## src/rtl/uart_pkg.sv

```systemverilog
// Shared UART definitions used by both the receive and transmit paths.
//   DATA_BITS         : character width (8N1 framing)
//   CLKS_PER_BIT_DEF  : default bit period in clocks (100 MHz / 115200)
//   rx_state_t        : receiver FSM state encoding
package uart_pkg;

   localparam int DATA_BITS        = 8;
   localparam int CLKS_PER_BIT_DEF = 868;

   typedef enum logic [2:0] {
      IDLE,
      START,
      DATA,
      STOP,
      WAIT_HIGH
   } rx_state_t;

endpackage

```

## src/rtl/uart_rx_if.sv

```systemverilog
// Byte stream handshake between the UART receiver and its consumer.
//   rx_data  : head byte, meaningful only while rx_valid=1
//   rx_valid : a byte is available
//   rx_ready : consumer takes the byte when rx_valid & rx_ready
// master = byte source (receiver), slave = consumer.
interface uart_rx_if;
   import uart_pkg::*;

   logic [DATA_BITS-1:0] rx_data;
   logic                 rx_valid;
   logic                 rx_ready;

   modport master (output rx_data, output rx_valid, input rx_ready);
   modport slave  (input rx_data, input rx_valid, output rx_ready);

endinterface

```

## src/rtl/uart_rx_fifo.sv

```systemverilog
// First-word-fall-through FIFO for received bytes.
//   clk, rst : clock, asynchronous active-high reset (empties the FIFO)
//   push/din : write request and data; ignored when full unless pop is also set
//   pop/dout : read request; dout always shows the head entry
//   empty    : no entries
//   full     : DEPTH entries
module uart_rx_fifo #(
   parameter int WIDTH = 8,
   parameter int DEPTH = 4
) (
   input  logic             clk,
   input  logic             rst,
   input  logic             push,
   input  logic [WIDTH-1:0] din,
   input  logic             pop,
   output logic [WIDTH-1:0] dout,
   output logic             empty,
   output logic             full
);

   localparam int AW = $clog2(DEPTH);

   logic [WIDTH-1:0] mem [DEPTH];
   // Pointers carry one extra MSB so that equal indices can be told apart
   // as either empty (MSBs equal) or full (MSBs differ).
   logic [AW:0]      wr_ptr;
   logic [AW:0]      rd_ptr;
   logic             wr_en;
   logic             rd_en;

   assign empty = (wr_ptr == rd_ptr);
   assign full  = (wr_ptr[AW] != rd_ptr[AW]) && (wr_ptr[AW-1:0] == rd_ptr[AW-1:0]);
   assign dout  = mem[rd_ptr[AW-1:0]];

   // A pop in the same cycle frees the slot, so push-while-full still lands.
   assign wr_en = push && (!full || pop);
   assign rd_en = pop && !empty;

   always_ff @(posedge clk or posedge rst) begin
      if (rst) begin
         wr_ptr <= '0;
         rd_ptr <= '0;
         for (int i = 0; i < DEPTH; i++) mem[i] <= '0;
      end else begin
         if (wr_en) begin
            mem[wr_ptr[AW-1:0]] <= din;
            wr_ptr              <= wr_ptr + (AW+1)'(1);
         end
         if (rd_en) rd_ptr <= rd_ptr + (AW+1)'(1);
      end
   end

endmodule

```

## src/rtl/uart_rx.sv

```systemverilog
// 8N1 UART receiver with a small receive FIFO.
//   clk, rst   : clock, asynchronous active-high reset
//   uart_s_in  : asynchronous serial input, idle high
//   rx         : byte stream out (rx_data / rx_valid / rx_ready)
//   frame_err  : sticky, stop bit sampled low
//   overrun    : sticky, byte dropped because the FIFO was full
//   err_clr    : pulse clearing both sticky flags (a same-cycle set wins)
//   busy       : receiver is inside a frame (FSM not IDLE)
module uart_rx
   import uart_pkg::*;
#(
   parameter int CLKS_PER_BIT = CLKS_PER_BIT_DEF,
   parameter int FIFO_DEPTH   = 4
) (
   input  logic     clk,
   input  logic     rst,
   input  logic     uart_s_in,
   uart_rx_if.master rx,
   output logic     frame_err,
   output logic     overrun,
   input  logic     err_clr,
   output logic     busy
);

   localparam int CW = $clog2(CLKS_PER_BIT);
   localparam logic [CW-1:0] CNT_HALF = CW'(CLKS_PER_BIT/2 - 1);
   localparam logic [CW-1:0] CNT_FULL = CW'(CLKS_PER_BIT - 1);
   localparam logic [2:0]    LAST_BIT = 3'(DATA_BITS - 1);

   logic                 sync1;
   logic                 rx_s;
   rx_state_t            state_q, state_d;
   logic [CW-1:0]        cnt_q, cnt_d;
   logic [2:0]           bit_q, bit_d;
   logic [DATA_BITS-1:0] sh_q, sh_d;
   logic                 push;
   logic                 frame_set;
   logic                 pop;
   logic                 fifo_empty;
   logic                 fifo_full;
   logic                 ovr_set;

   // Two-flop synchronizer; flops reset to the idle line level so a reset
   // never looks like a start bit.
   always_ff @(posedge clk or posedge rst) begin
      if (rst) begin
         sync1 <= 1'b1;
         rx_s  <= 1'b1;
      end else begin
         sync1 <= uart_s_in;
         rx_s  <= sync1;
      end
   end

   always_ff @(posedge clk or posedge rst) begin
      if (rst) begin
         state_q <= IDLE;
         cnt_q   <= '0;
         bit_q   <= '0;
         sh_q    <= '0;
      end else begin
         state_q <= state_d;
         cnt_q   <= cnt_d;
         bit_q   <= bit_d;
         sh_q    <= sh_d;
      end
   end

   always_comb begin
      state_d   = state_q;
      cnt_d     = cnt_q;
      bit_d     = bit_q;
      sh_d      = sh_q;
      push      = 1'b0;
      frame_set = 1'b0;
      case (state_q)
         IDLE: begin
            if (!rx_s) begin
               state_d = START;
               cnt_d   = '0;
            end
         end
         START: begin
            // Mid start bit: a high line here means the edge was a glitch.
            if (cnt_q == CNT_HALF) begin
               cnt_d   = '0;
               bit_d   = '0;
               state_d = rx_s ? IDLE : DATA;
            end else begin
               cnt_d = cnt_q + CW'(1);
            end
         end
         DATA: begin
            if (cnt_q == CNT_FULL) begin
               cnt_d = '0;
               sh_d  = {rx_s, sh_q[DATA_BITS-1:1]};
               if (bit_q == LAST_BIT) state_d = STOP;
               else                   bit_d   = bit_q + 3'd1;
            end else begin
               cnt_d = cnt_q + CW'(1);
            end
         end
         STOP: begin
            if (cnt_q == CNT_FULL) begin
               cnt_d = '0;
               if (rx_s) begin
                  push    = 1'b1;
                  state_d = IDLE;
               end else begin
                  frame_set = 1'b1;
                  state_d   = WAIT_HIGH;
               end
            end else begin
               cnt_d = cnt_q + CW'(1);
            end
         end
         WAIT_HIGH: begin
            // Hold off until the line recovers so a break is one error, not many.
            if (rx_s) state_d = IDLE;
         end
         default: state_d = IDLE;
      endcase
   end

   assign busy = (state_q != IDLE);

   assign pop     = rx.rx_valid && rx.rx_ready;
   assign ovr_set = push && fifo_full && !pop;

   uart_rx_fifo #(
      .WIDTH (DATA_BITS),
      .DEPTH (FIFO_DEPTH)
   ) u_fifo (
      .clk   (clk),
      .rst   (rst),
      .push  (push),
      .din   (sh_q),
      .pop   (pop),
      .dout  (rx.rx_data),
      .empty (fifo_empty),
      .full  (fifo_full)
   );

   assign rx.rx_valid = !fifo_empty;

   // Sticky flags: set has priority over clear.
   always_ff @(posedge clk or posedge rst) begin
      if (rst) begin
         frame_err <= 1'b0;
         overrun   <= 1'b0;
      end else begin
         if (frame_set)    frame_err <= 1'b1;
         else if (err_clr) frame_err <= 1'b0;
         if (ovr_set)      overrun   <= 1'b1;
         else if (err_clr) overrun   <= 1'b0;
      end
   end

endmodule

```

## src/flat_wrapper.sv

```systemverilog
// flat-port wrapper written by rule: the top's interface ports become plain ports
module uart_rx_flat import uart_pkg::*;
#(
   parameter int CLKS_PER_BIT = CLKS_PER_BIT_DEF,
   parameter int FIFO_DEPTH   = 4
)
  (clk, rst, uart_s_in, frame_err, overrun, err_clr, busy, rx_rx_data, rx_rx_valid, rx_rx_ready);
  uart_rx_if rx_i ();
  input  logic clk;
  input  logic rst;
  input  logic uart_s_in;
  output logic frame_err;
  output logic overrun;
  input  logic err_clr;
  output logic busy;
  output wire logic [$bits(rx_i.rx_data)-1:0] rx_rx_data;
  output wire logic [$bits(rx_i.rx_valid)-1:0] rx_rx_valid;
  input wire logic [$bits(rx_i.rx_ready)-1:0] rx_rx_ready;
  assign rx_rx_data = rx_i.rx_data;
  assign rx_rx_valid = rx_i.rx_valid;
  assign rx_i.rx_ready = rx_rx_ready;
  uart_rx #(.CLKS_PER_BIT(CLKS_PER_BIT), .FIFO_DEPTH(FIFO_DEPTH)) u_core (.clk(clk), .rst(rst), .uart_s_in(uart_s_in), .rx(rx_i), .frame_err(frame_err), .overrun(overrun), .err_clr(err_clr), .busy(busy));
endmodule
```

## config.mk

```make
export PLATFORM = ihp-sg13g2
export DESIGN_NAME = uart_rx_flat
export DESIGN_NICKNAME = d
export VERILOG_FILES = /design/src/rtl/uart_pkg.sv /design/src/rtl/uart_rx_if.sv /design/src/rtl/uart_rx_fifo.sv /design/src/rtl/uart_rx.sv /design/src/flat_wrapper.sv
export SDC_FILE = /design/constraint.sdc
export NUM_CORES = 1
export LEC_CHECK = 0
export ABC_CLOCK_PERIOD_IN_PS = 1700
export BUFFER_PORTS_ARGS = -buffer_cell sg13g2_buf_2
export CAP_MARGIN = 20
export CORE_UTILIZATION = 59
export DETAILED_ROUTE_END_ITERATION = 8
export PLACE_DENSITY = 0.89
export SLEW_MARGIN = 20
export SYNTH_ARGS = -nofsm -noshare
export SYNTH_HDL_FRONTEND = slang
export SYNTH_SLANG_ARGS = --single-unit
```

## constraint.sdc

```tcl
create_clock -name clk -period 1.7 [get_ports clk]
set_input_delay 0.255 -clock clk [delete_from_list [all_inputs] [get_ports clk]]
set_output_delay 0.255 -clock clk [all_outputs]
set_load 0.05 [all_outputs]
```

## After elaboration in Yosys (flattened, before gate mapping)

Cells that the tools add are included.
Widths: inputs -> output; s select.

- Flip-flop bits (word level): 66
- Output and inout bits: 12

- Add/subtract/negate cells: 4
- Magnitude comparators: 3
- Equality and inequality tests: 17
- Muxes and demuxes: 32
- Bitwise logic cells: 2
- Reductions and logical operators: 22

Operators with widths:

| kind | count |
|---|---|
| $bwmux 32 | 1 |
| $mux 10 | 3 |
| $mux 3 | 10 |
| $pmux 10 s3 | 1 |
| $mux 8 | 3 |
| $bmux 8 s2 | 1 |
| $demux 8 s2 | 1 |
| $pmux 3 s5 | 1 |
| $add 10x1->10 const B | 1 |
| $eq 10x10->1 const B | 1 |
| $eq 10x9->1 const B | 1 |
| $ne 2x1->1 const B | 5 |
| $add 3x1->3 const B | 3 |
| $mux 1 | 9 |
| $logic_and 1x1->1 | 7 |
| $eq 3x2->1 const B | 2 |
| $eq 3x3->1 const B | 2 |
| $ge 3x3->1 const B | 2 |
| $not 2->3 | 2 |
| $pmux 3 s2 | 1 |
| $reduce_and 6->1 | 1 |
| $reduce_bool 2->1 | 3 |
| $reduce_bool 3->1 | 2 |
| $ne 2x2->1 const B | 2 |
| other kinds (12) | 15 |

## Longest topological paths before layout

Gate-level depths: netlist (run 1).

- Depth in word-level cells: 6
- Gate-level depth with buffers: 8
- Gate-level depth less buffers: 5

## Hierarchy

Synthesis (run 1) repeated with hierarchy kept, for this count alone.

- Cells, all modules: 254
- Area, all modules: 5664.4 sq um

By module, submodules not included:

| module | instances | cells an instance | area each (sq um) | sequential area each (sq um) |
|---|---|---|---|---|
| uart_rx_fifo | 1 | 109 | 3106.3 | 1861.6 |
| uart_rx | 1 | 145 | 2558.2 | 1371.7 |

## Worst setup path before layout (run 1)

OpenSTA, ideal clock, no wires.

- Path type: reg2reg
- Start: reg u_core.cnt_q[6]
- End: reg u_core.u_fifo.mem[17] in the netlist's numbering
- Setup time: 122 ps
- Data arrival time: 1280 ps
- Data required time: 1578 ps
- Setup slack: 298 ps
- Stages on the path, launching flop included: 8
- Buffers on the path: 2
- Period minus slack after synthesis: 1402 ps
- Path through: dfrbpq_1 -> nor2b_2 -> and4_1 -> buf_1 -> nand4_1 -> buf_4 -> nor3_2 -> mux2_1

- Word-level cells in the longest chain between the ends: 4

Ends and longest elaborated chain:

| what | RTL line | RTL |
|---|---|---|
| from (decl) | uart_rx.sv:33 | `logic [CW-1:0] cnt_q, cnt_d;` |
| from (signal assigned) | uart_rx.sv:63 | `cnt_q <= cnt_d;` |
| $eq 10x10->1 | uart_rx.sv:104 | `if (cnt_q == CNT_FULL) begin` |
| $mux 1 | uart_rx.sv:104 |  |
| $mux 1 | uart_rx.sv:76 | `case (state_q)` |
| $logic_and 1x1->1 | uart_rx_fifo.sv:36 | `assign wr_en = push && (!full \|\| pop);` |
| to (signal, indexed assignment) | uart_rx_fifo.sv:46 | `mem[wr_ptr[AW-1:0]] <= din;` |
| to (decl) | uart_rx_fifo.sv:23 | `logic [WIDTH-1:0] mem [DEPTH];` |

No other way between the ends.
A chain may end at the register's enable or synchronous reset.

## Worst setup path in the final report (run 1)

- Start: reg u_core.u_fifo.rd_ptr[0]
- End: out rx_rx_data[4]

- Word-level cells in the longest chain between the ends: 4

Ends and longest elaborated chain:

| what | RTL line | RTL |
|---|---|---|
| from (decl) | uart_rx_fifo.sv:27 | `logic [AW:0] rd_ptr;` |
| from (signal assigned) | uart_rx_fifo.sv:49 | `if (rd_en) rd_ptr <= rd_ptr + (AW+1)'(1);` |
| $not 2->3 (not written as such) | uart_rx_fifo.sv:33 | `assign dout = mem[rd_ptr[AW-1:0]];` |
| $bmux 8 s2 | uart_rx_fifo.sv:33 |  |
| $mux 8 (not written as such) (2 in a row) | uart_rx_fifo.sv:33 |  |
| to (decl) | flat_wrapper.sv:16 | `output wire logic [$bits(rx_i.rx_data)-1:0] rx_rx_data;` |

No other way between the ends. The select of a mux whose other input is x is not followed.

==> results.yml, run 1 <==
run_status:
  status: "finished, violations left"
  violations: "fanout limit"
critical_path:
  end_kind: "primary output"
  r2r_cells: 8
  crit_path_end: "rx_rx_data[4]"
  r2r_start: "u_core.cnt_q[6]"
  cp-start-kind: "flip-flop"
  r2r_slack_ns: 0.17
  path_cells: "buf_1 > buf_1 > mux4_1 > buf_2"
  crit_type: "flip-flop to primary output"
  critPathMaxFanout: 6
  cp_data_required_time_ns: 1.44
  cp.arrival_ns: 1.29
  cpMostUsedCell: "buf_1"
  slowest_delay_ns: 0.25
  cp_slowest_cell: "buf_1"
  worstSetupStartpoint: "u_core.u_fifo.rd_ptr[0]"
  r2r-end: "u_core.u_fifo.mem[21]"
clocking:
  cts_root_buf: "buf_4"
  postCtsHoldBufs: 0
  cts_tree: "built"
  cts.sinks: 66
  clkLatencyLatePin_ns: 0.33
  htree_levels: 4
  clkTransAtPathRegs_ns: 0.03
  cts_buffers: 17
  cts_buffer_depth: 2
sta:
  finalHoldViolations: 0
  fmax_ghz: 0.647
  setup_ws_ns: 0.153
  drv_fanout: 1
  worst_pin_slew_ns: 0.263
  slew_violations: 0
  hold_slack_ns: 0.0310
  finalClockSkew_ns: 0.00398
  setup_tns_ns: 0
  setup_viol: 0
  min_period_ns: 1.55
  rsz0062_at_grt: "false"
  slew_headroom: 0.895
  fin_crit_sh: 0.910
floorplanning:
  nWellTaps: 0
  die_y_um: 132
  die_w_um: 132
  die_area_um2: 17500
  start_util: 0.611
  rows: 25
  io_pins: 17
  core_um2: 9160
pwr:
  leakagePower_nw: 218
  peakVddDrop_mv: 2.91
  power_mw: 3.60
  p_per_area_nw_per_um2: 566
synthesis:
  syn_area_per_cell_um2: 22.3
  yosysTopAreaCell: "dfrbpq_1"
  syn_inst: 251
  ys_ff_latch: 66
  synth_ff_type: "dfrbpq_1"
  synth_top_area_share: 0.578
  syn-cell-area_um2: 5600
  syn-num-nets: 256
  synth.area.top_cells: "dfrbpq_1 (58%), mux2_1 (13%), mux4_1 (5.4%)"
  synth_warnings: 1
  synth.distinct_cells: 33
  yosysSeqAreaShare: 0.578
finish:
  area_delta_synth_final_pct: 13.6
  nFillCells: 386
  final_common_cell: "dfrbpq_1"
  nets: 311
  final_util: 0.694
  antenna_cells: 0
  drive_gt1_frac: 0.142
  mostFrequentLayoutCells: "dfrbpq_1 (66), mux2_1 (40), inv_1 (28)"
drt:
  vias_per_cell: 6.45
  drtIter0Drc: 174
  drcViolationCount: 0
  firstDrtPassIters: 4
  wirelength_um: 8170
  vias: 2052
  wire_per_inst_um: 25.7
  drtAntennaViolNets: 0
global_routing:
  grt_max_degree: 17
  gr-total-overflow: 0
  grt.total_usage: 0.0691
  grt_pass1_vias: 2061
  antenna_found_initial: 0
  grt_pass1_wl_um: 13300
placement:
  gp_congestion: 0.467
  io_buffers: 16
  place_ws_ns: 0.0160
  place_hpwl_um: 5810
worst_hold_path:
  worstHoldPathType: "input port to flip-flop"
flow_run:
  cap_violations: 0
[area by class of cell]
type | instances | area [µm²] | share of cell area
multi-input cells | 161 | 2200 | 0.346
inverters | 15 | 87.1 | 0.0137
clock buffers | 17 | 392 | 0.0616
repair buffers | 45 | 370 | 0.0582
flip-flops and latches | 66 | 3230 | 0.509
clock inverters | 14 | 76.2 | 0.0120
[how the worst min path moves through the flow]
stage / slack (ns) / endpoint / depth (start not counted) / startpoint
after floorplan: 0.18 / u_core.rx_s / 0 / u_core.sync1
after global placement: 0.19 / u_core.rx_s / 0 / u_core.sync1
after detailed placement: 0.19 / u_core.rx_s / 0 / u_core.sync1
after CTS: 0.02 / u_core.sync1 / 2 / uart_s_in
after global routing: 0.003 / u_core.sync1 / 2 / uart_s_in
final: 0.03 / u_core.sync1 / 2 / uart_s_in
[timing repair]
item,in CTS,in global routing
resized for setup,0,1
setup buffers,0,3
setup endpoints to repair,0,20
[synth_stat cells, types with 2 or more instances]
library cell and instances:
nor4_1 2, nand2b_1 4, nand4_1 5, nand3b_1 3
xnor2_1 9, nor3_2 3, nor2b_1 2, nand2_1 10
mux4_1 8, xor2_1 7, and4_1 2, a22oi_1 3
a21oi_1 6, buf_1 6, or2_1 3, nor2_1 19
nor3_1 7, inv_1 14, and2_1 3, mux2_1 40
o21ai_1 8, dfrbpq_1 66, nand3_1 8, or3_1 3
buf_2 2
[critical path: cells and delay by family, from the launching register on]
kind	cells	cell delay, ns
buf+inv	3	0.58
flops	1	0.19
mux	1	0.19
[where the power goes]
part / internal [mW] / total, mW / switching [mW]
clock: 0.733 / 1.18 / 0.443
combinational: 0.0758 / 0.177 / 0.101
sequential: 2.19 / 2.25 / 0.0511
total: 3.00 / 3.60 / 0.595
[registers in the layout, summed over array words and instances (netlist names)]
| signal | count |
|---|---|
| u_core.rx_s | 1 |
| u_core.bit_q | 3 |
| u_core.sync1 | 1 |
| u_core.frame_err | 1 |
| u_core.u_fifo.wr_ptr | 3 |
| u_core.cnt_q | 10 |
| u_core.u_fifo.rd_ptr | 3 |
| u_core.overrun | 1 |
| u_core.sh_q | 8 |
| u_core.state_q | 3 |
| u_core.u_fifo.mem | 32 |
[metrics by stage]
| stage | std cells | cell area [µm²] |
|---|---|---|
| floorplan | 251 | 5600 |
| global placement | 284 | 5860 |
| detailed placement | 284 | 5860 |
| CTS | 315 | 6330 |
| global route | 318 | 6360 |
| finish | 318 | 6360 |
[kinds of logic after synthesis]
| group | after synthesis | synth area share |
|---|---|---|
| AND/OR/NAND/NOR | 78 | 0.134 |
| flip-flops | 66 | 0.578 |
| multiplexers | 48 | 0.184 |
| buffers and inverters | 24 | 0.0292 |
| AO/OA/AOI/OAI | 19 | 0.0334 |
| XOR/XNOR | 16 | 0.0415 |
[metal layers]
| metal | track usage | vias up | wire length [µm] |
|---|---|---|---|
| Metal2 | 0.187 | 922 | 4600 |
| Metal1 | - | 1078 | - |
| Metal4 | 0 | 0 | 277 |
| Metal5 | 0 | - | 0 |
| Metal3 | 0.100 | 52 | 3290 |
No activity file was read; power rests on OpenSTA's default activity.
==> run 2: changes to the inputs <==
--- a/config.mk
+++ b/config.mk
@@ -10,6 +10,7 @@
 export CAP_MARGIN = 20
 export CORE_UTILIZATION = 59
 export DETAILED_ROUTE_END_ITERATION = 8
+export MAX_ROUTING_LAYER = Metal4
 export PLACE_DENSITY = 0.89
 export SLEW_MARGIN = 20
 export SYNTH_ARGS = -nofsm -noshare
==> results.yml, run 2 (synthesis gave the netlist of run 1 again) <==
run_status:
  status: "finished, violations left"
  violations: "fanout limit"
flow_run:
  cap_violations: 0
floorplanning:
  nWellTaps: 0
  die_y_um: 132
  core_um2: 9160
  die_area_um2: 17500
  io_pins: 17
  rows: 25
  die_w_um: 132
  start_util: 0.611
critical_path:
  r2r-end: "u_core.u_fifo.mem[31]"
  cp_data_required_time_ns: 1.44
  r2r_cells: 7
  r2r_slack_ns: 0.17
  end_kind: "primary output"
  crit_type: "flip-flop to primary output"
  cp_slowest_cell: "buf_1"
  r2r_start: "u_core.cnt_q[6]"
  cpMostUsedCell: "buf_1"
  path_cells: "buf_1 > buf_1 > mux4_1 > buf_2"
  critPathMaxFanout: 6
  cp-start-kind: "flip-flop"
  slowest_delay_ns: 0.24
  cp.arrival_ns: 1.29
sta:
  setup_viol: 0
  min_period_ns: 1.55
  finalClockSkew_ns: 0.00439
  slew_headroom: 0.895
  rsz0062_at_grt: "false"
  fmax_ghz: 0.647
  worst_pin_slew_ns: 0.264
  slew_violations: 0
  fin_crit_sh: 0.910
  setup_tns_ns: 0
  drv_fanout: 1
  finalHoldViolations: 0
drt:
  drtAntennaViolNets: 0
  wirelength_um: 8140
  wire_per_inst_um: 25.6
  drcViolationCount: 0
  vias: 2022
  firstDrtPassIters: 4
  vias_per_cell: 6.36
  drtIter0Drc: 157
worst_hold_path:
  min_to: "u_core.sync1"
  hold_depth: 2
  worstHoldPathType: "input port to flip-flop"
  hold_path_startpoint: "uart_s_in"
global_routing:
  grt_max_degree: 17
  grt.total_usage: 0.0964
  grt_pass1_wl_um: 13400
  antenna_found_initial: 0
  gr-total-overflow: 0
  grt_pass1_vias: 2068
finish:
  multi_input_area_um2: 2200
  nets: 311
  drive_gt1_frac: 0.142
  reg_top3: "u_core.u_fifo.mem (32), u_core.cnt_q (10), u_core.sh_q (8)"
  nFillCells: 386
  mostFrequentLayoutCells: "dfrbpq_1 (66), mux2_1 (40), inv_1 (28)"
  register_area_um2: 3230
  area_delta_synth_final_pct: 13.6
  final_common_cell: "dfrbpq_1"
  largest_register: "u_core.u_fifo.mem"
  antenna_cells: 0
  largest_reg_flops: 32
clocking:
  cts_buffer_depth: 2
  cts_root_buf: "buf_4"
  cts.sinks: 66
  postCtsHoldBufs: 0
  htree_levels: 4
  cts_tree: "built"
  cts_buffers: 17
  clkLatencyLatePin_ns: 0.33
  clkTransAtPathRegs_ns: 0.03
pwr:
  leakagePower_nw: 218
  power_mw: 3.60
  peakVddDrop_mv: 2.91
  p_per_area_nw_per_um2: 566
placement:
  place_hpwl_um: 5810
  gp_congestion: 0.575
  io_buffers: 16
==> run 2: cell counts in the layout (fill, tap and decap cells not counted) <==
Identical to the previous run, type by type.
==> run 2: timing repair <==
action                                  CTS  global route
gates resized for setup                   0             1
endpoints found under the setup margin    0            18
setup buffers                             0             3
==> run 2: metal layers <==
metal	part of all wire	vias to the layer above	GRT usage	wire (µm)
Metal5	0	-	-	0
Metal2	0.56	904	0.186	4590
Metal3	0.41	39	0.101	3320
Metal4	0.028	0	0	230
Metal1	-	1079	-	-
==> run 2: layout make-up <==
class | instances | area share
clock buffers | 17 | 0.0616
clock inverters | 14 | 0.0120
inverters | 15 | 0.0137
multi-input cells | 161 | 0.346
flip-flops and latches | 66 | 0.509
repair buffers | 45 | 0.0582
==> run 2: critical path, delay by kind of cell (launching register included) <==
kind | cells | cell delay [ns]
flops | 1 | 0.19
mux | 1 | 0.19
buf+inv | 3 | 0.57
==> run 2: metrics by stage <==
stage	std cells	hold slack, ns	area (µm²)	setup slack, ns	util
2_1_floorplan	251	0.184	5600	0.0828	-
3_3_place_gp	284	0.185	5860	0.130	0.639
3_5_place_dp	284	0.186	5860	0.0160	0.639
4_1_cts	315	0.0238	6330	0.0195	0.690
5_1_grt	318	0.00808	6360	0.0408	0.694
6_report	318	0.0315	6360	0.153	0.694
==> run 2: power by group <==
part	internal (mW)	switching, mW
registers	2.19	0.0511
clock network	0.733	0.445
logic	0.0758	0.101
==> run 2: how the worst max path moves through the flow <==
stage,start,slack [ns],cells past startpoint,to
floorplan,rst,0.08,1,u_core.bit_q[0]
global placement,u_core.cnt_q[6],0.13,6,u_core.u_fifo.mem[4]
detailed placement,u_core.cnt_q[6],0.02,6,u_core.u_fifo.mem[6]
CTS,u_core.cnt_q[6],0.02,6,u_core.u_fifo.mem[6]
global route,u_core.u_fifo.rd_ptr[0],0.04,4,rx_rx_data[1]
finish,u_core.u_fifo.rd_ptr[0],0.15,4,rx_rx_data[4]
